==> config.mk <==
export PLATFORM = ihp-sg13g2
export DESIGN_NAME = cci_test_flow_limiter
export DESIGN_NICKNAME = d
export VERILOG_FILES = /design/src/rtl/cci_test_flow_pkg.sv /design/src/rtl/cci_test_flow_chan.sv /design/src/rtl/cci_test_flow_limiter.sv
export SDC_FILE = /design/constraint.sdc
export NUM_CORES = 1
export LEC_CHECK = 0
export ABC_AREA = 1
export BUFFER_PORTS_ARGS = -buffer_cell sg13g2_buf_2
export CAP_MARGIN = 30
export CORE_ASPECT_RATIO = 0.9
export CORE_MARGIN = 20
export CORE_UTILIZATION = 60
export DETAILED_ROUTE_END_ITERATION = 7
export PLACE_DENSITY = 0.91
export SETUP_SLACK_MARGIN = 0.4
export SLEW_MARGIN = 25
export SYNTH_ARGS = -nofsm -noshare
export SYNTH_HDL_FRONTEND = slang
export SYNTH_SLANG_ARGS = --single-unit
==> constraint.sdc <==
create_clock -name clk -period 3.41 [get_ports clk]
set_input_delay 0.1705 -clock clk [delete_from_list [all_inputs] [get_ports clk]]
set_output_delay 0.1705 -clock clk [all_outputs]
set_load 0.1 [all_outputs]
==> src/rtl/cci_test_flow_pkg.sv <==
// ----------------------------------------------------------------------------
// cci_test_flow_pkg
//
// Shared types and helpers for the CCI test flow limiter.
//   t_active_cnt   - active-line counter at the default 512-line depth
//   t_cl_len       - 2-bit CCI line-length / packed-count code
//   t_line_delta   - per-cycle increment/decrement amount (0..4 lines)
//   t_flow_state   - per-channel throttle FSM state
//   cl_len_lines   - lines in a c0 read request for a cl_len code
//   wr_rsp_lines   - lines retired by one c1 write response
// ----------------------------------------------------------------------------
package cci_test_flow_pkg;

   localparam int MAX_ACTIVE_LINES_DEF = 512;
   localparam int CNT_BITS_DEF         = $clog2(MAX_ACTIVE_LINES_DEF) + 1;
   localparam int DELTA_BITS           = 3;

   typedef logic [CNT_BITS_DEF-1:0] t_active_cnt;
   typedef logic [1:0]              t_cl_len;
   typedef logic [DELTA_BITS-1:0]   t_line_delta;

   typedef enum logic [0:0] {
      OPEN      = 1'b0,
      THROTTLED = 1'b1
   } t_flow_state;

   // Code 2 is not a legal CCI length; it is counted as 3 lines.
   function automatic t_line_delta cl_len_lines(input t_cl_len cl_len);
      t_line_delta lines;
      case (cl_len)
         2'd0:    lines = 3'd1;
         2'd1:    lines = 3'd2;
         2'd2:    lines = 3'd3;
         default: lines = 3'd4;
      endcase
      return lines;
   endfunction

   // A packed write response retires cl_num+1 lines; unpacked retires one.
   function automatic t_line_delta wr_rsp_lines(input logic    packed_fmt,
                                                input t_cl_len cl_num);
      return packed_fmt ? (3'(cl_num) + 3'd1) : 3'd1;
   endfunction

endpackage

==> src/rtl/cci_test_flow_chan.sv <==
// ----------------------------------------------------------------------------
// cci_test_flow_chan
//
// One channel of the flow limiter: active-line counter with saturation and
// underflow clamp, OPEN/THROTTLED hysteresis FSM, high watermark and sticky
// error bits.
//
// Ports:
//   clk_i, reset_i   clock, synchronous active-high reset
//   inc_i            lines added this cycle
//   dec_i            lines retired this cycle
//   limit_i          programmed line limit (0 = unlimited)
//   clear_i          clear watermark/errors (watermark reloads next count)
//   force_o          registered throttle request (state == THROTTLED)
//   state_o          FSM state, exposed for observation
//   count_o          current active lines
//   hwm_o            max active lines since last clear
//   err_under_o      sticky: a decrement exceeded the available count
//   err_over_o       sticky: the count saturated at MAX_ACTIVE_LINES
// ----------------------------------------------------------------------------
module cci_test_flow_chan
   import cci_test_flow_pkg::*;
#(
   parameter int  MAX_ACTIVE_LINES = 512,
   parameter int  ALM_FULL_SLACK   = 8,
   parameter int  HYST_LINES       = 4,
   localparam int CNT_BITS         = $clog2(MAX_ACTIVE_LINES) + 1
) (
   input  logic                clk_i,
   input  logic                reset_i,
   input  t_line_delta         inc_i,
   input  t_line_delta         dec_i,
   input  logic [CNT_BITS-1:0] limit_i,
   input  logic                clear_i,
   output logic                force_o,
   output t_flow_state         state_o,
   output logic [CNT_BITS-1:0] count_o,
   output logic [CNT_BITS-1:0] hwm_o,
   output logic                err_under_o,
   output logic                err_over_o
);

   // One extra bit so count+inc and limit-slack never wrap.
   localparam int WW = CNT_BITS + 1;

   logic [CNT_BITS-1:0] count_q, count_d;
   logic [CNT_BITS-1:0] hwm_q, hwm_d;
   logic                err_under_q, err_under_d;
   logic                err_over_q, err_over_d;
   t_flow_state         state_q, state_d;

   logic [WW-1:0] sum_w, net_w, next_w, limit_w, thr_w, rel_w;
   logic          under_set, over_set;

   // Net counter update: clamp to 0 on underflow, saturate on overflow.
   always_comb begin
      sum_w     = {1'b0, count_q} + WW'(inc_i);
      under_set = (WW'(dec_i) > sum_w);
      net_w     = under_set ? '0 : (sum_w - WW'(dec_i));
      over_set  = (net_w > WW'(MAX_ACTIVE_LINES));
      count_d   = over_set ? CNT_BITS'(MAX_ACTIVE_LINES) : net_w[CNT_BITS-1:0];
      next_w    = {1'b0, count_d};
   end

   // Throttle starts ALM_FULL_SLACK lines before the limit; release needs a
   // further HYST_LINES of drain. Both thresholds floor at zero.
   always_comb begin
      limit_w = {1'b0, limit_i};
      thr_w   = (limit_w > WW'(ALM_FULL_SLACK)) ? (limit_w - WW'(ALM_FULL_SLACK)) : '0;
      rel_w   = (thr_w > WW'(HYST_LINES)) ? (thr_w - WW'(HYST_LINES)) : '0;
   end

   // The FSM evaluates the next count so the throttle is visible in the same
   // cycle as the count that caused it.
   always_comb begin
      state_d = state_q;
      case (state_q)
         OPEN: begin
            if ((limit_i != '0) && (next_w >= thr_w)) state_d = THROTTLED;
         end
         THROTTLED: begin
            if ((limit_i == '0) || (next_w <= rel_w)) state_d = OPEN;
         end
         default: state_d = OPEN;
      endcase
   end

   // Clear wins over a same-cycle error and reloads the watermark with the
   // next count rather than zero.
   always_comb begin
      if (clear_i) begin
         hwm_d       = count_d;
         err_under_d = 1'b0;
         err_over_d  = 1'b0;
      end else begin
         hwm_d       = (count_d > hwm_q) ? count_d : hwm_q;
         err_under_d = err_under_q | under_set;
         err_over_d  = err_over_q | over_set;
      end
   end

   always_ff @(posedge clk_i) begin
      if (reset_i) begin
         count_q     <= '0;
         hwm_q       <= '0;
         err_under_q <= 1'b0;
         err_over_q  <= 1'b0;
         state_q     <= OPEN;
      end else begin
         count_q     <= count_d;
         hwm_q       <= hwm_d;
         err_under_q <= err_under_d;
         err_over_q  <= err_over_d;
         state_q     <= state_d;
      end
   end

   assign force_o     = (state_q == THROTTLED);
   assign state_o     = state_q;
   assign count_o     = count_q;
   assign hwm_o       = hwm_q;
   assign err_under_o = err_under_q;
   assign err_over_o  = err_over_q;

endmodule

==> src/rtl/cci_test_flow_limiter.sv <==
// ----------------------------------------------------------------------------
// cci_test_flow_limiter
//
// Watches FIU-side c0 read and c1 write traffic, counts active lines per
// channel and raises c0ForceAlmFull/c1ForceAlmFull (OR-ed into the FIU
// almost-full wires) when a count approaches its CSR-programmed limit.
// Also reports high watermarks and sticky accounting errors.
//
// Ports:
//   clk, reset                    clock, synchronous active-high reset
//   c0_req_valid, c0_req_cl_len   accepted read request and its length code
//   c0_rsp_valid                  one read-response line
//   c1_req_valid                  one write data beat (no WrFence)
//   c1_rsp_valid, c1_rsp_format,
//   c1_rsp_cl_num                 write response, packed flag, lines-1
//   cfg_c0/c1_max_lines           per-channel limit, 0 = unlimited
//   cfg_clear_stats               pulse: clear watermarks and errors
//   c0/c1ForceAlmFull             throttle outputs
//   c0/c1ActiveLines              current counts
//   c0/c1_hwm                     watermarks since clear
//   err_underflow, err_overflow   sticky errors, [1]=c1, [0]=c0
// ----------------------------------------------------------------------------
module cci_test_flow_limiter
   import cci_test_flow_pkg::*;
#(
   parameter int  MAX_ACTIVE_LINES = 512,
   parameter int  ALM_FULL_SLACK   = 8,
   parameter int  HYST_LINES       = 4,
   localparam int CNT_BITS         = $clog2(MAX_ACTIVE_LINES) + 1
) (
   input  logic                clk,
   input  logic                reset,
   input  logic                c0_req_valid,
   input  logic [1:0]          c0_req_cl_len,
   input  logic                c0_rsp_valid,
   input  logic                c1_req_valid,
   input  logic                c1_rsp_valid,
   input  logic                c1_rsp_format,
   input  logic [1:0]          c1_rsp_cl_num,
   input  logic [CNT_BITS-1:0] cfg_c0_max_lines,
   input  logic [CNT_BITS-1:0] cfg_c1_max_lines,
   input  logic                cfg_clear_stats,
   output logic                c0ForceAlmFull,
   output logic                c1ForceAlmFull,
   output logic [CNT_BITS-1:0] c0ActiveLines,
   output logic [CNT_BITS-1:0] c1ActiveLines,
   output logic [CNT_BITS-1:0] c0_hwm,
   output logic [CNT_BITS-1:0] c1_hwm,
   output logic [1:0]          err_underflow,
   output logic [1:0]          err_overflow
);

   t_line_delta c0_inc, c0_dec, c1_inc, c1_dec;
   t_flow_state c0_state, c1_state;

   always_comb begin
      c0_inc = c0_req_valid ? cl_len_lines(c0_req_cl_len) : '0;
      c0_dec = c0_rsp_valid ? 3'd1 : '0;
      c1_inc = c1_req_valid ? 3'd1 : '0;
      c1_dec = c1_rsp_valid ? wr_rsp_lines(c1_rsp_format, c1_rsp_cl_num) : '0;
   end

   cci_test_flow_chan #(
      .MAX_ACTIVE_LINES (MAX_ACTIVE_LINES),
      .ALM_FULL_SLACK   (ALM_FULL_SLACK),
      .HYST_LINES       (HYST_LINES)
   ) u_c0 (
      .clk_i       (clk),
      .reset_i     (reset),
      .inc_i       (c0_inc),
      .dec_i       (c0_dec),
      .limit_i     (cfg_c0_max_lines),
      .clear_i     (cfg_clear_stats),
      .force_o     (c0ForceAlmFull),
      .state_o     (c0_state),
      .count_o     (c0ActiveLines),
      .hwm_o       (c0_hwm),
      .err_under_o (err_underflow[0]),
      .err_over_o  (err_overflow[0])
   );

   cci_test_flow_chan #(
      .MAX_ACTIVE_LINES (MAX_ACTIVE_LINES),
      .ALM_FULL_SLACK   (ALM_FULL_SLACK),
      .HYST_LINES       (HYST_LINES)
   ) u_c1 (
      .clk_i       (clk),
      .reset_i     (reset),
      .inc_i       (c1_inc),
      .dec_i       (c1_dec),
      .limit_i     (cfg_c1_max_lines),
      .clear_i     (cfg_clear_stats),
      .force_o     (c1ForceAlmFull),
      .state_o     (c1_state),
      .count_o     (c1ActiveLines),
      .hwm_o       (c1_hwm),
      .err_under_o (err_underflow[1]),
      .err_over_o  (err_overflow[1])
   );

endmodule

==> summary by stage <==
Power and ir drop
The total power consumption of the routed design is 0.004470 W. IR analysis of the VDD net gives a maximum drop of ~0.0099 V. For this design the ratio of total power to cell area is 441.9 nW/um^2. Summed over all cells, the static leakage comes to between 200 and 250 nW.

GRT
The global-route layer with the greatest usage is Metal2. In the global route stage, overall resource usage came out at under 10%. The largest net degree at the start of global routing is 9.

Global routing used 24.43% of the available Metal2 tracks. The sum of overflow across all layers after global routing is 0. The via count of the first global-routing pass came to 4,767. In the global route stage, Metal3 resource usage came out at 14.99%. The Metal4 routing resource usage after global routing is 0.1608%. The global-route wire length before repair is roughly 29,000 microns.

The initial antenna violation count is 0.

Placement
Summed over all nets, the half-perimeter wirelength after detailed placement is 14,910 microns. The cell area reported after detailed placement is 9157 sq um. The final weighted congestion of routability-driven global placement is 0.5226. The count of input and output buffers is 77.

Clocking
The number of H-tree levels is 3. The number of buffers on the longest clock path is 2. The sink count of the clock tree is 46. TritonCTS built the clock tree. The count of hold-fix buffers inserted at cts is 0.

At the later pin of the worst-skew pair, clock insertion delay measures ~0.23 ns. In this run, CTS created clock tree buffers numbering 9. The root buffer cell is buf_4. After clock tree synthesis, the clock-pin slew on the worst setup and hold paths is 0.05 ns.

Worst setup path
The endpoint of the lowest-slack register-to-register path is u_c0.hwm_o[1]$_SDFFE_PP0P_. The critical path starts at u_c0.count_o[0]$_SDFF_PP0_. Among the stages of the critical path, the cell type that occurs most often is nand2_2. The type of element capturing the critical path is a flop. STA classifies the critical path startpoint as a flop.

The cell at the slowest stage of the critical path is xor2_1. The most critical setup path has its endpoint at u_c0.hwm_o[1]$_SDFFE_PP0P_. Counting cells, the worst reg-to-reg path comes to 27. Data on the critical path is required at its endpoint by 3.52 ns. The critical path is of the reg2reg type. On the worst path, the slowest cell contributes a delay of 0.21 ns.

The register-to-register setup slack is 0.40 ns. At the worst endpoint, the arrival time is 3.12 ns. The maximum net fanout on the critical path is 6. The critical register-to-register path startpoint is u_c0.count_o[0]$_SDFF_PP0_.

Die
The die covers 24,730 sq um. The core footprint is around 13,000 sq um. The effective utilization at floorplan is a little over three fifths.

The die extent in x is around 160 microns. Pin placement for this block handled 78 I/O pins. The vertical extent of the die is around 150 microns. The flow inserted 0 tap cells. The floorplan has 28 rows.

Timing
The worst-case headroom to the max-slew limit is 88.44%. Summed over all failing endpoints, the final setup total negative slack is 0 ns. The post-route clock period utilization is 88.19%. The setup skew after layout is 0.008354 ns.

At the pin with the least slew margin, the transition time is ~0.29 ns. The number of endpoints with negative hold slack in the final report is 0. Setup repair after global routing could not meet its margin everywhere.

The shortest period the worst path allows is 3.007 ns. The max-slew violation count is 0. Setup violations remaining at the end of the flow were counted as 0. Derived from the worst setup path, the maximum achievable clock frequency is 332.5 MHz. The number of max-fanout violations in the final report was 0.

Synthesis
Synthesis instantiated 35 different standard cells from the library. The cell area that synthesis handed to floorplanning was 8245 sq um. Dividing the synthesized area by the synthesized cell count gives 11.34 sq um.

Sequential cells were found to cover between 20 and 30% of the synthesized design area. The most instantiated flip-flop cell in the synthesis netlist is dfrbpq_1. For this run, the number of Yosys warnings is 1. After synthesis the netlist holds a flip-flop and latch count of 46. In the synthesized netlist, the number of instances is between 700 and 800.

Cells and area
The diode insertion count for antenna repair is 0. In the layout the commonest cells are nor2_1, inv_1, nand2_1, buf_1, buf_2. The net count of the finished layout is around 970. Compared with the post-synthesis result, the final layout area differs by 22.71%. The layout filler cell count is 570. At the end of the flow the core is filled with cells to 77.49%.

Once layout is done, the placed cells without fillers occupy 10,120 sq um. The proportion of layout cells with a drive suffix above 1 is 24.76%. The leading cell type in the layout, fill and taps excluded is nor2_1.

Drt
After detailed routing, the average wire length per cell comes to 21.56 microns. The detailed router finished its first iteration with 371 violations. Summed over all layers, the routed wires come to 20,290 microns. The length of the first detailed-routing pass in iterations is 4. In the routed layout, each cell is associated on average with a via count of about 5.9. The detailed router placed between 5,000 and 6,000 vias in this run. The detail route stage leaves a number of antenna-violating nets equal to 0.

The DRC violations left is 0.

Hold path
The class of the worst hold path is in2reg.

Run
Across the run, the number of max-cap violations was 0.

Status
The run finished with clean final reports.
[layout make-up]
class | count | area, sq um | area share, %
multi-input cells | 547 | 5202 | 51.42
flip-flops and latches | 46 | 2259 | 22.33
repair buffers | 174 | 1482 | 14.65
inverters | 117 | 698.5 | 6.905
tie cells | 46 | 333.8 | 3.300
clock buffers | 9 | 130.6 | 1.291
clock inverters | 2 | 10.89 | 0.1076
[state kept, by name (all words and copies together), names as in the netlist]
register,cells
u_c1.err_over_o,1
u_c0.force_o,1
u_c0.hwm_o,10
u_c0.err_under_o,1
u_c0.count_o,10
u_c1.err_under_o,1
u_c1.count_o,10
u_c1.force_o,1
u_c1.hwm_o,10
u_c0.err_over_o,1
[synthesized netlist by cell type (2+ instances only)]
master,number,area (sq um)
a21o_1,3,38.10
a21oi_1,48,435.5
a21oi_2,7,101.6
a22oi_1,13,141.0
and2_1,4,36.29
buf_1,7,50.80
buf_2,2,18.14
buf_4,3,43.55
buf_8,4,94.35
dfrbpq_1,46,2253
inv_1,105,571.5
inv_2,6,43.55
inv_4,5,54.43
nand2_1,105,762.0
nand2_2,33,359.3
nand2b_1,21,190.5
nand2b_2,2,29.03
nand3_1,37,335.7
nand3b_1,3,38.10
nand4_1,7,76.20
nor2_1,122,885.4
nor2_2,32,348.4
nor2b_1,16,145.2
nor2b_2,6,76.20
nor3_1,9,81.65
nor3_2,13,212.3
nor4_1,2,21.77
o21ai_1,27,244.9
xnor2_1,25,362.9
xor2_1,9,130.6
[worst min-delay path by stage]
stage,slack [ns],startpoint,to,cells past startpoint
detailed placement,0.29,u_c1.err_under_o$_SDFF_PP0_,u_c1.err_under_o$_SDFF_PP0_,2
CTS,0.09,reset,u_c0.hwm_o[6]$_SDFFE_PP0P_,2
global placement,0.29,u_c1.err_under_o$_SDFF_PP0_,u_c1.err_under_o$_SDFF_PP0_,2
global route,0.1,reset,u_c0.hwm_o[6]$_SDFFE_PP0P_,2
finish,0.11,reset,u_c0.hwm_o[6]$_SDFFE_PP0P_,2
floorplan,0.27,u_c0.err_over_o$_SDFF_PP0_,u_c0.err_over_o$_SDFF_PP0_,2
[kinds of logic (layout without fill, tap and decap cells)]
family | after synthesis | in the layout | share of synthesized area (%)
AOI/OAI and AO/OA | 99 | 99 | 11.83
buffers and inverters | 133 | 302 | 10.85
other | 1 | 46 | 0.08803
and+or+nand+nor | 414 | 414 | 43.91
DFF | 46 | 46 | 27.33
xor gates and xnor gates | 34 | 34 | 5.986
[power breakdown]
group,total (W),internal [W],switching [W]
combinational,0.00320,0.00111,0.00209
sequential,0.00105,0.000962,0.0000847
clock,0.000224,0.0000990,0.000125
[worst max-delay path: cells and delay by family, from the launching register on]
family	cells	cell delay [ns]
AND/OR/NAND/NOR	17	1.59
buffers and inverters	5	0.47
XOR/XNOR	2	0.38
AO/OA/AOI/OAI	3	0.22
flip-flops	1	0.20
[repair_timing]
action / CTS / global route
setup endpoints to repair: 15 / 21
pin swaps: 1 / 32
resized for setup: 3 / 41
gates cloned: 0 / 0
setup buffers: 6 / 78
hold endpoints to repair: 0 / 0
[layer usage]
| metal | vias up | wire length [microns] |
|---|---|---|
| Metal1 | 2695 | - |
| Metal2 | 2509 | 10200 |
| Metal3 | 299 | 8492 |
| Metal4 | 3 | 1565 |
| Metal5 | - | 33 |
[stage by stage]
step	hold WS (ns)	cells	setup slack, ns
2_1_floorplan	0.2694	772	0.5355
3_3_place_gp	0.2865	846	0.4974
3_5_place_dp	0.2923	846	0.2273
4_1_cts	0.09279	863	0.4022
5_1_grt	0.09615	941	0.1608
6_report	0.1126	941	0.4027
Note: power is estimated with default switching activity, not from simulation.
